## config.mk

```make
export PLATFORM = ihp-sg13g2
export DESIGN_NAME = safe_lock_ctrl_flat
export DESIGN_NICKNAME = d
export VERILOG_FILES = /design/src/rtl/safe_lock_ctrl_if.sv /design/src/rtl/safe_lock_ctrl.sv /design/src/flat_wrapper.sv
export SDC_FILE = /design/constraint.sdc
export NUM_CORES = 1
export LEC_CHECK = 0
export ABC_AREA = 1
export BUFFER_PORTS_ARGS = -buffer_cell sg13g2_buf_2
export CAP_MARGIN = 20
export CORE_ASPECT_RATIO = 1.2
export CORE_MARGIN = 20
export CORE_UTILIZATION = 50
export CTS_CLUSTER_SIZE = 8
export DETAILED_ROUTE_END_ITERATION = 16
export MAX_ROUTING_LAYER = Metal4
export PLACE_DENSITY = 0.73
export SYNTH_ARGS = -nofsm -noshare
export SYNTH_HDL_FRONTEND = slang
export SYNTH_SLANG_ARGS = --single-unit
```

## constraint.sdc

```tcl
create_clock -name clk -period 1.75 [get_ports clk]
set_input_delay 0.525 -clock clk [delete_from_list [all_inputs] [get_ports clk]]
set_output_delay 0.525 -clock clk [all_outputs]
set_load 0.03 [all_outputs]
```

## src/rtl/safe_lock_ctrl_if.sv

```systemverilog
// Keypad, timer and status signals shared between the safe lock controller
// and whatever drives the keypad and hosts the countdown timer.
interface safe_lock_ctrl_if;
  // keypad and timer inputs to the controller
  logic       key_valid;
  logic [3:0] key_digit;
  logic       key_enter;
  logic       key_clear;
  logic       key_set;
  logic       key_lock;
  logic       time_out;
  // controller outputs
  logic       run_timer;
  logic       reset_timer;
  logic       timer_mode_5min;
  logic       door_open;
  logic       locked_out;
  logic [1:0] fail_cnt;
  logic       entry_err;
  logic [2:0] state;

  // keypad/timer side
  modport master (
    output key_valid, key_digit, key_enter, key_clear, key_set, key_lock, time_out,
    input  run_timer, reset_timer, timer_mode_5min, door_open, locked_out,
           fail_cnt, entry_err, state
  );

  // controller side
  modport slave (
    input  key_valid, key_digit, key_enter, key_clear, key_set, key_lock, time_out,
    output run_timer, reset_timer, timer_mode_5min, door_open, locked_out,
           fail_cnt, entry_err, state
  );
endinterface

```

## src/rtl/safe_lock_ctrl.sv

```systemverilog
// Safe lock controller: collects BCD keypad digits, checks them against the
// stored password, counts consecutive failures, drives the countdown timer
// (1-minute entry window, 5-minute lockout) and allows a password change
// while the door is open. Every output comes straight from a register.
// PW_DIGITS is expected to be at least 2.
module safe_lock_ctrl #(
  parameter int                       PW_DIGITS  = 4,
  parameter int                       MAX_FAIL   = 3,
  parameter logic [4*PW_DIGITS-1:0]   DEFAULT_PW = 16'h1234
) (
  input  logic             clk,
  input  logic             rst,
  safe_lock_ctrl_if.slave  bus
);

  localparam int BW = 4 * PW_DIGITS;
  localparam int CW = $clog2(PW_DIGITS + 2);
  localparam logic [CW-1:0] CNT_FULL = CW'(PW_DIGITS);
  localparam logic [CW-1:0] CNT_OVF  = CW'(PW_DIGITS + 1);

  typedef enum logic [2:0] {
    S_IDLE    = 3'd0,
    S_ENTRY   = 3'd1,
    S_CHECK   = 3'd2,
    S_OPEN    = 3'd3,
    S_SET     = 3'd4,
    S_LOCKOUT = 3'd5
  } state_t;

  state_t        state_q, state_d;
  logic [BW-1:0] buf_q, buf_d;
  logic [CW-1:0] cnt_q, cnt_d;
  logic [BW-1:0] pw_q, pw_d;
  logic [1:0]    fail_q, fail_d;
  logic          armed_q, armed_d;
  logic          run_q, run_d;
  logic          rt_q, rt_d;
  logic          mode_q, mode_d;
  logic          door_q, door_d;
  logic          lo_q, lo_d;
  logic          err_q, err_d;

  logic          digit_ok;
  logic [BW-1:0] buf_shift;
  logic [CW-1:0] cnt_inc;
  logic          fail_hit;
  logic          pw_match;
  logic          timeout_ok;

  // Digits 10-15 are not BCD and are dropped; the count sticks one past full
  // so an over-long entry can never match.
  assign digit_ok   = bus.key_valid && (bus.key_digit <= 4'd9);
  assign buf_shift  = {buf_q[BW-5:0], bus.key_digit};
  assign cnt_inc    = (cnt_q == CNT_OVF) ? cnt_q : cnt_q + 1'b1;
  assign fail_hit   = ({1'b0, fail_q} + 3'd1) == 3'(MAX_FAIL);
  assign pw_match   = (cnt_q == CNT_FULL) && (buf_q == pw_q);
  // A time_out seen right after a reload may still belong to the previous
  // countdown, so it only counts once armed.
  assign timeout_ok = bus.time_out && armed_q;

  // FSM state register
  always_ff @(posedge clk or posedge rst) begin
    if (rst) state_q <= S_IDLE;
    else     state_q <= state_d;
  end

  // Next state, datapath updates and next values of the registered outputs
  always_comb begin
    state_d = state_q;
    buf_d   = buf_q;
    cnt_d   = cnt_q;
    pw_d    = pw_q;
    fail_d  = fail_q;
    rt_d    = 1'b0;
    mode_d  = mode_q;
    err_d   = 1'b0;

    unique case (state_q)
      S_IDLE: begin
        if (digit_ok) begin
          buf_d   = BW'(bus.key_digit);
          cnt_d   = CW'(1);
          state_d = S_ENTRY;
          rt_d    = 1'b1;
          mode_d  = 1'b0;
        end
      end

      S_ENTRY: begin
        if (timeout_ok) begin
          buf_d   = '0;
          cnt_d   = '0;
          state_d = S_IDLE;
        end else begin
          if (digit_ok) begin
            buf_d = buf_shift;
            cnt_d = cnt_inc;
          end
          if (bus.key_clear) begin
            buf_d = '0;
            cnt_d = '0;
          end
          if (bus.key_enter) state_d = S_CHECK;
        end
      end

      S_CHECK: begin
        buf_d = '0;
        cnt_d = '0;
        if (pw_match) begin
          state_d = S_OPEN;
          fail_d  = 2'd0;
        end else begin
          err_d = 1'b1;
          if (fail_hit) begin
            state_d = S_LOCKOUT;
            fail_d  = 2'd0;
            rt_d    = 1'b1;
            mode_d  = 1'b1;
          end else begin
            state_d = S_ENTRY;
            fail_d  = fail_q + 2'd1;
          end
        end
      end

      S_LOCKOUT: begin
        if (timeout_ok) begin
          state_d = S_IDLE;
          mode_d  = 1'b0;
        end
      end

      S_OPEN: begin
        if (bus.key_lock) begin
          state_d = S_IDLE;
        end else if (bus.key_set) begin
          state_d = S_SET;
          buf_d   = '0;
          cnt_d   = '0;
        end
      end

      S_SET: begin
        if (bus.key_lock) begin
          state_d = S_IDLE;
          buf_d   = '0;
          cnt_d   = '0;
        end else if (bus.key_enter) begin
          if (cnt_q == CNT_FULL) pw_d  = buf_q;
          else                   err_d = 1'b1;
          state_d = S_OPEN;
          buf_d   = '0;
          cnt_d   = '0;
        end else begin
          if (digit_ok) begin
            buf_d = buf_shift;
            cnt_d = cnt_inc;
          end
          if (bus.key_clear) begin
            buf_d = '0;
            cnt_d = '0;
          end
        end
      end

      default: begin
        state_d = S_IDLE;
        buf_d   = '0;
        cnt_d   = '0;
      end
    endcase

    // Level outputs follow the state being entered so they line up with it.
    run_d   = (state_d == S_ENTRY) || (state_d == S_CHECK) || (state_d == S_LOCKOUT);
    door_d  = (state_d == S_OPEN) || (state_d == S_SET);
    lo_d    = (state_d == S_LOCKOUT);
    // Disarmed during the reload pulse cycle and the cycle after it.
    armed_d = !(rt_d || rt_q);
  end

  // Datapath and registered outputs
  always_ff @(posedge clk or posedge rst) begin
    if (rst) begin
      buf_q   <= '0;
      cnt_q   <= '0;
      pw_q    <= DEFAULT_PW;
      fail_q  <= 2'd0;
      armed_q <= 1'b0;
      run_q   <= 1'b0;
      rt_q    <= 1'b0;
      mode_q  <= 1'b0;
      door_q  <= 1'b0;
      lo_q    <= 1'b0;
      err_q   <= 1'b0;
    end else begin
      buf_q   <= buf_d;
      cnt_q   <= cnt_d;
      pw_q    <= pw_d;
      fail_q  <= fail_d;
      armed_q <= armed_d;
      run_q   <= run_d;
      rt_q    <= rt_d;
      mode_q  <= mode_d;
      door_q  <= door_d;
      lo_q    <= lo_d;
      err_q   <= err_d;
    end
  end

  assign bus.run_timer       = run_q;
  assign bus.reset_timer     = rt_q;
  assign bus.timer_mode_5min = mode_q;
  assign bus.door_open       = door_q;
  assign bus.locked_out      = lo_q;
  assign bus.fail_cnt        = fail_q;
  assign bus.entry_err       = err_q;
  assign bus.state           = state_q;

endmodule

```

## src/flat_wrapper.sv

```systemverilog
// flat-port wrapper written by rule: the top's interface ports become plain ports
module safe_lock_ctrl_flat 
#(
  parameter int                       PW_DIGITS  = 4,
  parameter int                       MAX_FAIL   = 3,
  parameter logic [4*PW_DIGITS-1:0]   DEFAULT_PW = 16'h1234
)
  (clk, rst, bus_key_valid, bus_key_digit, bus_key_enter, bus_key_clear, bus_key_set, bus_key_lock, bus_time_out, bus_run_timer, bus_reset_timer, bus_timer_mode_5min, bus_door_open, bus_locked_out, bus_fail_cnt, bus_entry_err, bus_state);
  safe_lock_ctrl_if bus_i ();
  input  logic clk;
  input  logic rst;
  input wire logic [$bits(bus_i.key_valid)-1:0] bus_key_valid;
  input wire logic [$bits(bus_i.key_digit)-1:0] bus_key_digit;
  input wire logic [$bits(bus_i.key_enter)-1:0] bus_key_enter;
  input wire logic [$bits(bus_i.key_clear)-1:0] bus_key_clear;
  input wire logic [$bits(bus_i.key_set)-1:0] bus_key_set;
  input wire logic [$bits(bus_i.key_lock)-1:0] bus_key_lock;
  input wire logic [$bits(bus_i.time_out)-1:0] bus_time_out;
  output wire logic [$bits(bus_i.run_timer)-1:0] bus_run_timer;
  output wire logic [$bits(bus_i.reset_timer)-1:0] bus_reset_timer;
  output wire logic [$bits(bus_i.timer_mode_5min)-1:0] bus_timer_mode_5min;
  output wire logic [$bits(bus_i.door_open)-1:0] bus_door_open;
  output wire logic [$bits(bus_i.locked_out)-1:0] bus_locked_out;
  output wire logic [$bits(bus_i.fail_cnt)-1:0] bus_fail_cnt;
  output wire logic [$bits(bus_i.entry_err)-1:0] bus_entry_err;
  output wire logic [$bits(bus_i.state)-1:0] bus_state;
  assign bus_i.key_valid = bus_key_valid;
  assign bus_i.key_digit = bus_key_digit;
  assign bus_i.key_enter = bus_key_enter;
  assign bus_i.key_clear = bus_key_clear;
  assign bus_i.key_set = bus_key_set;
  assign bus_i.key_lock = bus_key_lock;
  assign bus_i.time_out = bus_time_out;
  assign bus_run_timer = bus_i.run_timer;
  assign bus_reset_timer = bus_i.reset_timer;
  assign bus_timer_mode_5min = bus_i.timer_mode_5min;
  assign bus_door_open = bus_i.door_open;
  assign bus_locked_out = bus_i.locked_out;
  assign bus_fail_cnt = bus_i.fail_cnt;
  assign bus_entry_err = bus_i.entry_err;
  assign bus_state = bus_i.state;
  safe_lock_ctrl #(.PW_DIGITS(PW_DIGITS), .MAX_FAIL(MAX_FAIL), .DEFAULT_PW(DEFAULT_PW)) u_core (.clk(clk), .rst(rst), .bus(bus_i));
endmodule
```

Word level (Yosys, flattened, before mapping)
Index checks and enable logic that the tools add are counted.
{ "totals": {"ff_bits": 47, "in_bits": 12, "out_inout_bits": 11} }
{ "classes": {"n_addsub": 3, "n_eq_ne": 20, "n_reduce_logical": 13, "bitwise": 2, "mux": 46, "order_cmp": 1} }
{ "ops": {"columns": ["operator", "n"], "rows": [
  ["16-bit 2-to-1 mux", 8],
  ["16-bit one-hot mux with 5 select lines", 1],
  ["3-bit 2-to-1 mux", 19],
  ["3-bit == test (second input constant)", 6],
  ["3-bit one-hot mux with 6 select lines", 1],
  ["16-bit == test", 1],
  ["3-bit by 2-bit == test with 1-bit output (second input constant)", 5],
  ["3-bit one-hot mux with 5 select lines", 1],
  ["1-bit 2-to-1 mux", 11],
  ["4-bit AND reduction", 2],
  ["3-bit by 1-bit == test with 1-bit output (second input constant)", 2],
  ["2-bit by 1-bit inequality test with 1-bit output (second input constant)", 3],
  ["2-bit inequality test (second input constant)", 3],
  ["5-bit AND reduction", 1],
  ["4-bit less-or-equal comparator (second input constant)", 1],
  ["1-bit logical OR", 4],
  ["2-bit 2-to-1 mux", 2],
  ["1-bit one-hot mux with 2 select lines", 2],
  ["2-bit by 1-bit adder with 3-bit output (second input constant)", 1],
  ["3-bit by 1-bit adder with 3-bit output (second input constant)", 1],
  ["1-bit logical AND", 3],
  ["3-bit zero test", 1],
  ["1-bit one-hot mux with 3 select lines", 1],
  ["3-bit nonzero test", 1],
  ["other kinds (3)", 4]
]} }

Logic depth before layout (Yosys ltp)
{ "depth": {"word_depth": 8, "mapped_depth": 11, "depth_no_buf": 11} }

Worst setup path before layout
Ideal clock, no wire load.
{ "synth_timing": {"kind": "input-to-reg", "from": "in bus_key_lock", "to": "reg u_core.buf_q[2]", "n_path_buf": 2, "path_stages": 9, "path_slack_ns": 0.320, "arrival_ns": 1.312, "required_time_ns": 1.632, "cell_sequence": "nor4_2 nand2_1 o21ai_1 nand2_2 o21ai_1 buf_4 buf_16 nand2_2 nand2_2"} }
{ "synth_via": {"elab_chain_cells": 2, "elab_cells_between_ends": 4, "classes_between": "eq/ne: 1; mux: 2; reduce/logical: 1"} }
{ "synth_lines": {"columns": ["item", "line_no", "source"], "rows": [
  ["start: declaration", "flat_wrapper.sv:17", "input wire logic [$bits(bus_i.key_lock)-1:0] bus_key_lock;"],
  ["16-bit 2-to-1 mux or 2-bit inequality test (tied branches)", null, null],
  ["16-bit one-hot mux with 5 select lines or 4-bit AND reduction (tied branches)", null, null],
  ["end signal: assignment", "safe_lock_ctrl.sv:197", "buf_q <= buf_d;"],
  ["end: declaration", "safe_lock_ctrl.sv:31", "logic [BW-1:0] buf_q, buf_d;"]
]} }
Several ways; a longest one is shown, not always the timed one.
A chain may end at the register's enable or synchronous reset.

Final worst setup path
{ "layout_timing": {"from": "in bus_key_lock", "to": "reg u_core.buf_q[3]"} }
The elaborated chain is that of the path after synthesis.

==> impl_results.md <==
* Sw power at 604 uW
* Area growth from synthesis to layout at 11.3%
* First-pass GRT wire length at ~10000 um
* Initial antenna violation count at 0
* Endpoint of the worst-slack reg-to-reg timing path: u_core.buf_q[3]$_DFFE_PP0P_
* Worst hold-check path type: reg -> reg
* Residual DRC at 0
* Skew final at between 5 and 6 ps
* Max Freq at a little over 700 MHz
* Worst path arrival time at 1500 ps
* Sequential Power Share at 0.644
* Sequential fraction of the synthesis area at 0.538
* Worst skew pair latency at 230 ps
* Number of global-route vias before repair at 1843
* Syn Std Cell Area at 4280 um2
* Syn Inst Count at between 200 and 300
* CP required at 1860 ps
* Routed WL at 6280 um
* Critical Path Start Type: input pin
* Yosys top cell area share at 0.538
* Worst-margin pin slew at 216 ps
* Hold endpoint: u_core.armed_q$_DFF_PP0_
* Worst slack, placed at 134 ps
* Period utilisation layout at 0.794
* FF-to-FF path depth at 10
* Final Util at 0.577
* First-pass detailed-route iteration total at 4
* Clock root buffer: buf_4
* Post-synthesis mux area share at 0.0297
* Core Footprint at around 8300 um2
* DRT antenna net count at 0
* DR WL Metal4 at between 150 and 200 um
* Cell Chain, Critical Path: buf_2 > nor4_2 > nand2_1 > o21ai_1 > nand2_2 > o21ai_1 > buf_1 > buf_8 > nand2_2 > nand2_2
* Area contributors post-synth: dfrbpq_1, nand2_1, nand2_2
* Lkg Pwr at 242 nW
* Metal3 Wirelength at 2600 um
* Mean post-synth cell area at 16.0 um2
* I/O pins at 23
* Via count at 1744
* Complex-gate fraction of the synthesized area at 0.0513
* Tap cells at 0
* Initial Util at 0.518
* Setup Fix Bufs, Post-CTS at 0
* Worst setup margin at 360 ps
* Post-CTS Hold Buffers at 0
* Max-Slew Margin vs Limit at 0.914
* Clk pwr share at 0.157
* Critical Path Stages at 10
* Final Non-Filler Cells at 311
* Warnings, synthesis at 1
* CTS Sinks at 47
* Simple-gate share of the synthesized area at 0.289
* Top cell by count, worst path: nand2_2
* Routability cong. at 0.577
* XOR/XNOR Fraction of Synth Area at 0.0407
* Detailed placement HPWL at 4900 um
* Largest net degree at the start of global routing at 9
* Row cnt at 26
* Placed instance area at 4630 um2
* Net Sw Frac at 0.229
* Tot GR Track Use at 0.0738
* Critical path class: in -> reg
* Max-cap viol count at 0
* Final setup viols at 0
* CP Buf/Inv Count at 3
* Cell Pwr Density at 553 nW/um2
* FILL cells at 452
* Largest family of logic cells by synthesized area: simple AND/OR/NAND/NOR gates
* Comb power frac at 0.199
* DP Cell Count at 301
* Pint at around 2.0 mW
* Metal2 WL at 3500 um
* Final Hold Fails at 0
* Design Area, Final at 4760 um2
* Netlist cell types at 23
* Crit-path max FO at 7
* CTS Buf Count at 9
* Maximum VDD drop at 6.90 mV
* Number of H-tree levels at 3
* Drt via density at ~5.6
* Wire per inst at 20.2 um
* Worst hold start: u_core.bus.reset_timer$_DFF_PP0_
* Maximum buffer depth of the clock tree at 2
* Fraction of layout cells with a size suffix above 1 at 0.212
* Setup TNS Final at 0 ps
* Port bufs at 22
* N_diodes at 0
* Max-fanout violation count at 0
* Clock transition at path regs at 40 ps
* Worst flop-to-flop path startpoint: u_core.bus.state[2]$_DFF_PP0_
* Post-Synthesis Net Count at 279
* Status: complete, no violations
* DRT iter0 DRCs at 104
* Yosys reg bits at 47
* # resized after CTS at 0
* Die width at 124 um
* Die area at between 15000 and 20000 um2
* Final nets at about 320
* CTS tree: built
* DIE HEIGHT at around 140 um
* Slowest stage delay, CP at 200 ps
* Slowest-stage cell, CP: nor4_2
* Slew Limit Fails at 0
* Largest delay share family, worst path: simple AND/OR/NAND/NOR gates
* Endpoint class of the critical path: register
* RSZ-0062 raised after global routing: false
* Remaining Overflow, GRT at 0
* Worst R2R Setup Slack at 460 ps
* Final min period at 1390 ps
* Hold Path Depth at 1
* Cell taking the most area after synthesis: dfrbpq_1
per-layer routing:
metal,global-route usage,vias up,part of all wire
Metal5,-,-,0
Metal4,0,0,0.028
Metal3,0.0782,28,0.41
Metal2,0.142,748,0.56
Metal1,-,968,-
sequential cells by signal (all words and copies together), names as in the netlist:
signal                      cells
u_core.armed_q                  1
u_core.bus.locked_out           1
u_core.cnt_q                    3
u_core.bus.run_timer            1
u_core.bus.timer_mode_5min      1
u_core.pw_q                    16
u_core.bus.fail_cnt             2
u_core.bus.door_open            1
u_core.bus.state                3
u_core.buf_q                   16
u_core.bus.entry_err            1
u_core.bus.reset_timer          1
cells in the mapped netlist:
| cell type | instances |
|---|---|
| a21oi_1 | 10 |
| a22oi_1 | 1 |
| and2_1 | 1 |
| buf_16 | 1 |
| buf_2 | 3 |
| buf_4 | 1 |
| dfrbpq_1 | 47 |
| inv_1 | 22 |
| inv_4 | 1 |
| mux2_1 | 7 |
| nand2_1 | 69 |
| nand2_2 | 21 |
| nand2b_1 | 6 |
| nand3_1 | 8 |
| nand3b_1 | 1 |
| nor2_1 | 25 |
| nor2_2 | 1 |
| nor2b_1 | 5 |
| nor3_1 | 11 |
| nor4_2 | 1 |
| o21ai_1 | 13 |
| xnor2_1 | 7 |
| xor2_1 | 5 |
cell families (layout without fill, tap and decap cells):
logic type	count (synthesis)	count (layout)
flip-flops	47	47
multiplexers	7	7
buffers and inverters	28	72
AO/OA/AOI/OAI	24	24
AND/OR/NAND/NOR	149	149
XOR/XNOR	12	12
per-stage QoR:
step	hold WS, ps	power [mW]
2_1_floorplan	265	2.10
3_3_place_gp	236	2.23
3_5_place_dp	248	2.24
6_report	251	2.63
5_1_grt	270	2.75
4_1_cts	253	2.65
layout make-up:
class	instances	area [um2]	share of cell area
Clock buffer	9	131	0.0274
Timing Repair Buffer	39	435	0.0914
Clock inverter	1	5.44	0.00114
Inverter	23	131	0.0274
Sequential cell	47	2300	0.483
Multi-Input combinational cell	192	1760	0.369
worst register-to-register path: stages, from the launching register on:
cell and delay [ps]:
dfrbpq_1 260, inv_4 60, nor4_2 160, nand2_1 90, o21ai_1 70, nand2_2 90
o21ai_1 100, buf_1 160, buf_8 120, nand2_2 50, nand2_2 30
power groups by stage:
stage	combinational (mW)	clock (mW)	sequential [mW]
6_report	0.523	0.414	1.70
4_1_cts	0.529	0.427	1.70
5_1_grt	0.580	0.469	1.70
3_5_place_dp	0.526	0	1.72
2_1_floorplan	0.344	0	1.75
3_3_place_gp	0.518	0	1.71
cells in the final DEF, fill, tap and decap left out, types with 5 or more instances in the layout:
cell / synthesis / routed
nand2_1: 69 / 69
xnor2_1: 7 / 7
buf_8: 0 / 6
buf_4: 1 / 10
dfrbpq_1: 47 / 47
nor3_1: 11 / 11
o21ai_1: 13 / 13
inv_1: 22 / 23
nand3_1: 8 / 8
buf_2: 3 / 26
mux2_1: 7 / 7
nand2_2: 21 / 21
buf_1: 0 / 6
nor2b_1: 5 / 5
nor2_1: 25 / 25
nand2b_1: 6 / 6
a21oi_1: 10 / 10
xor2_1: 5 / 5
worst max-delay path by stage:
| stage | startpoint | to | slack [ps] |
|---|---|---|---|
| 2_1_floorplan | rst | u_core.armed_q$_DFF_PP0_ | 200 |
| 3_5_place_dp | bus_key_lock | u_core.buf_q[3]$_DFFE_PP0P_ | 130 |
| 3_3_place_gp | bus_key_lock | u_core.buf_q[2]$_DFFE_PP0P_ | 180 |
| 6_report | bus_key_lock | u_core.buf_q[3]$_DFFE_PP0P_ | 360 |
| 4_1_cts | bus_key_lock | u_core.buf_q[3]$_DFFE_PP0P_ | 380 |
| 5_1_grt | bus_key_lock | u_core.buf_q[13]$_DFFE_PP0P_ | 300 |
(Power assumes the default switching activity.)
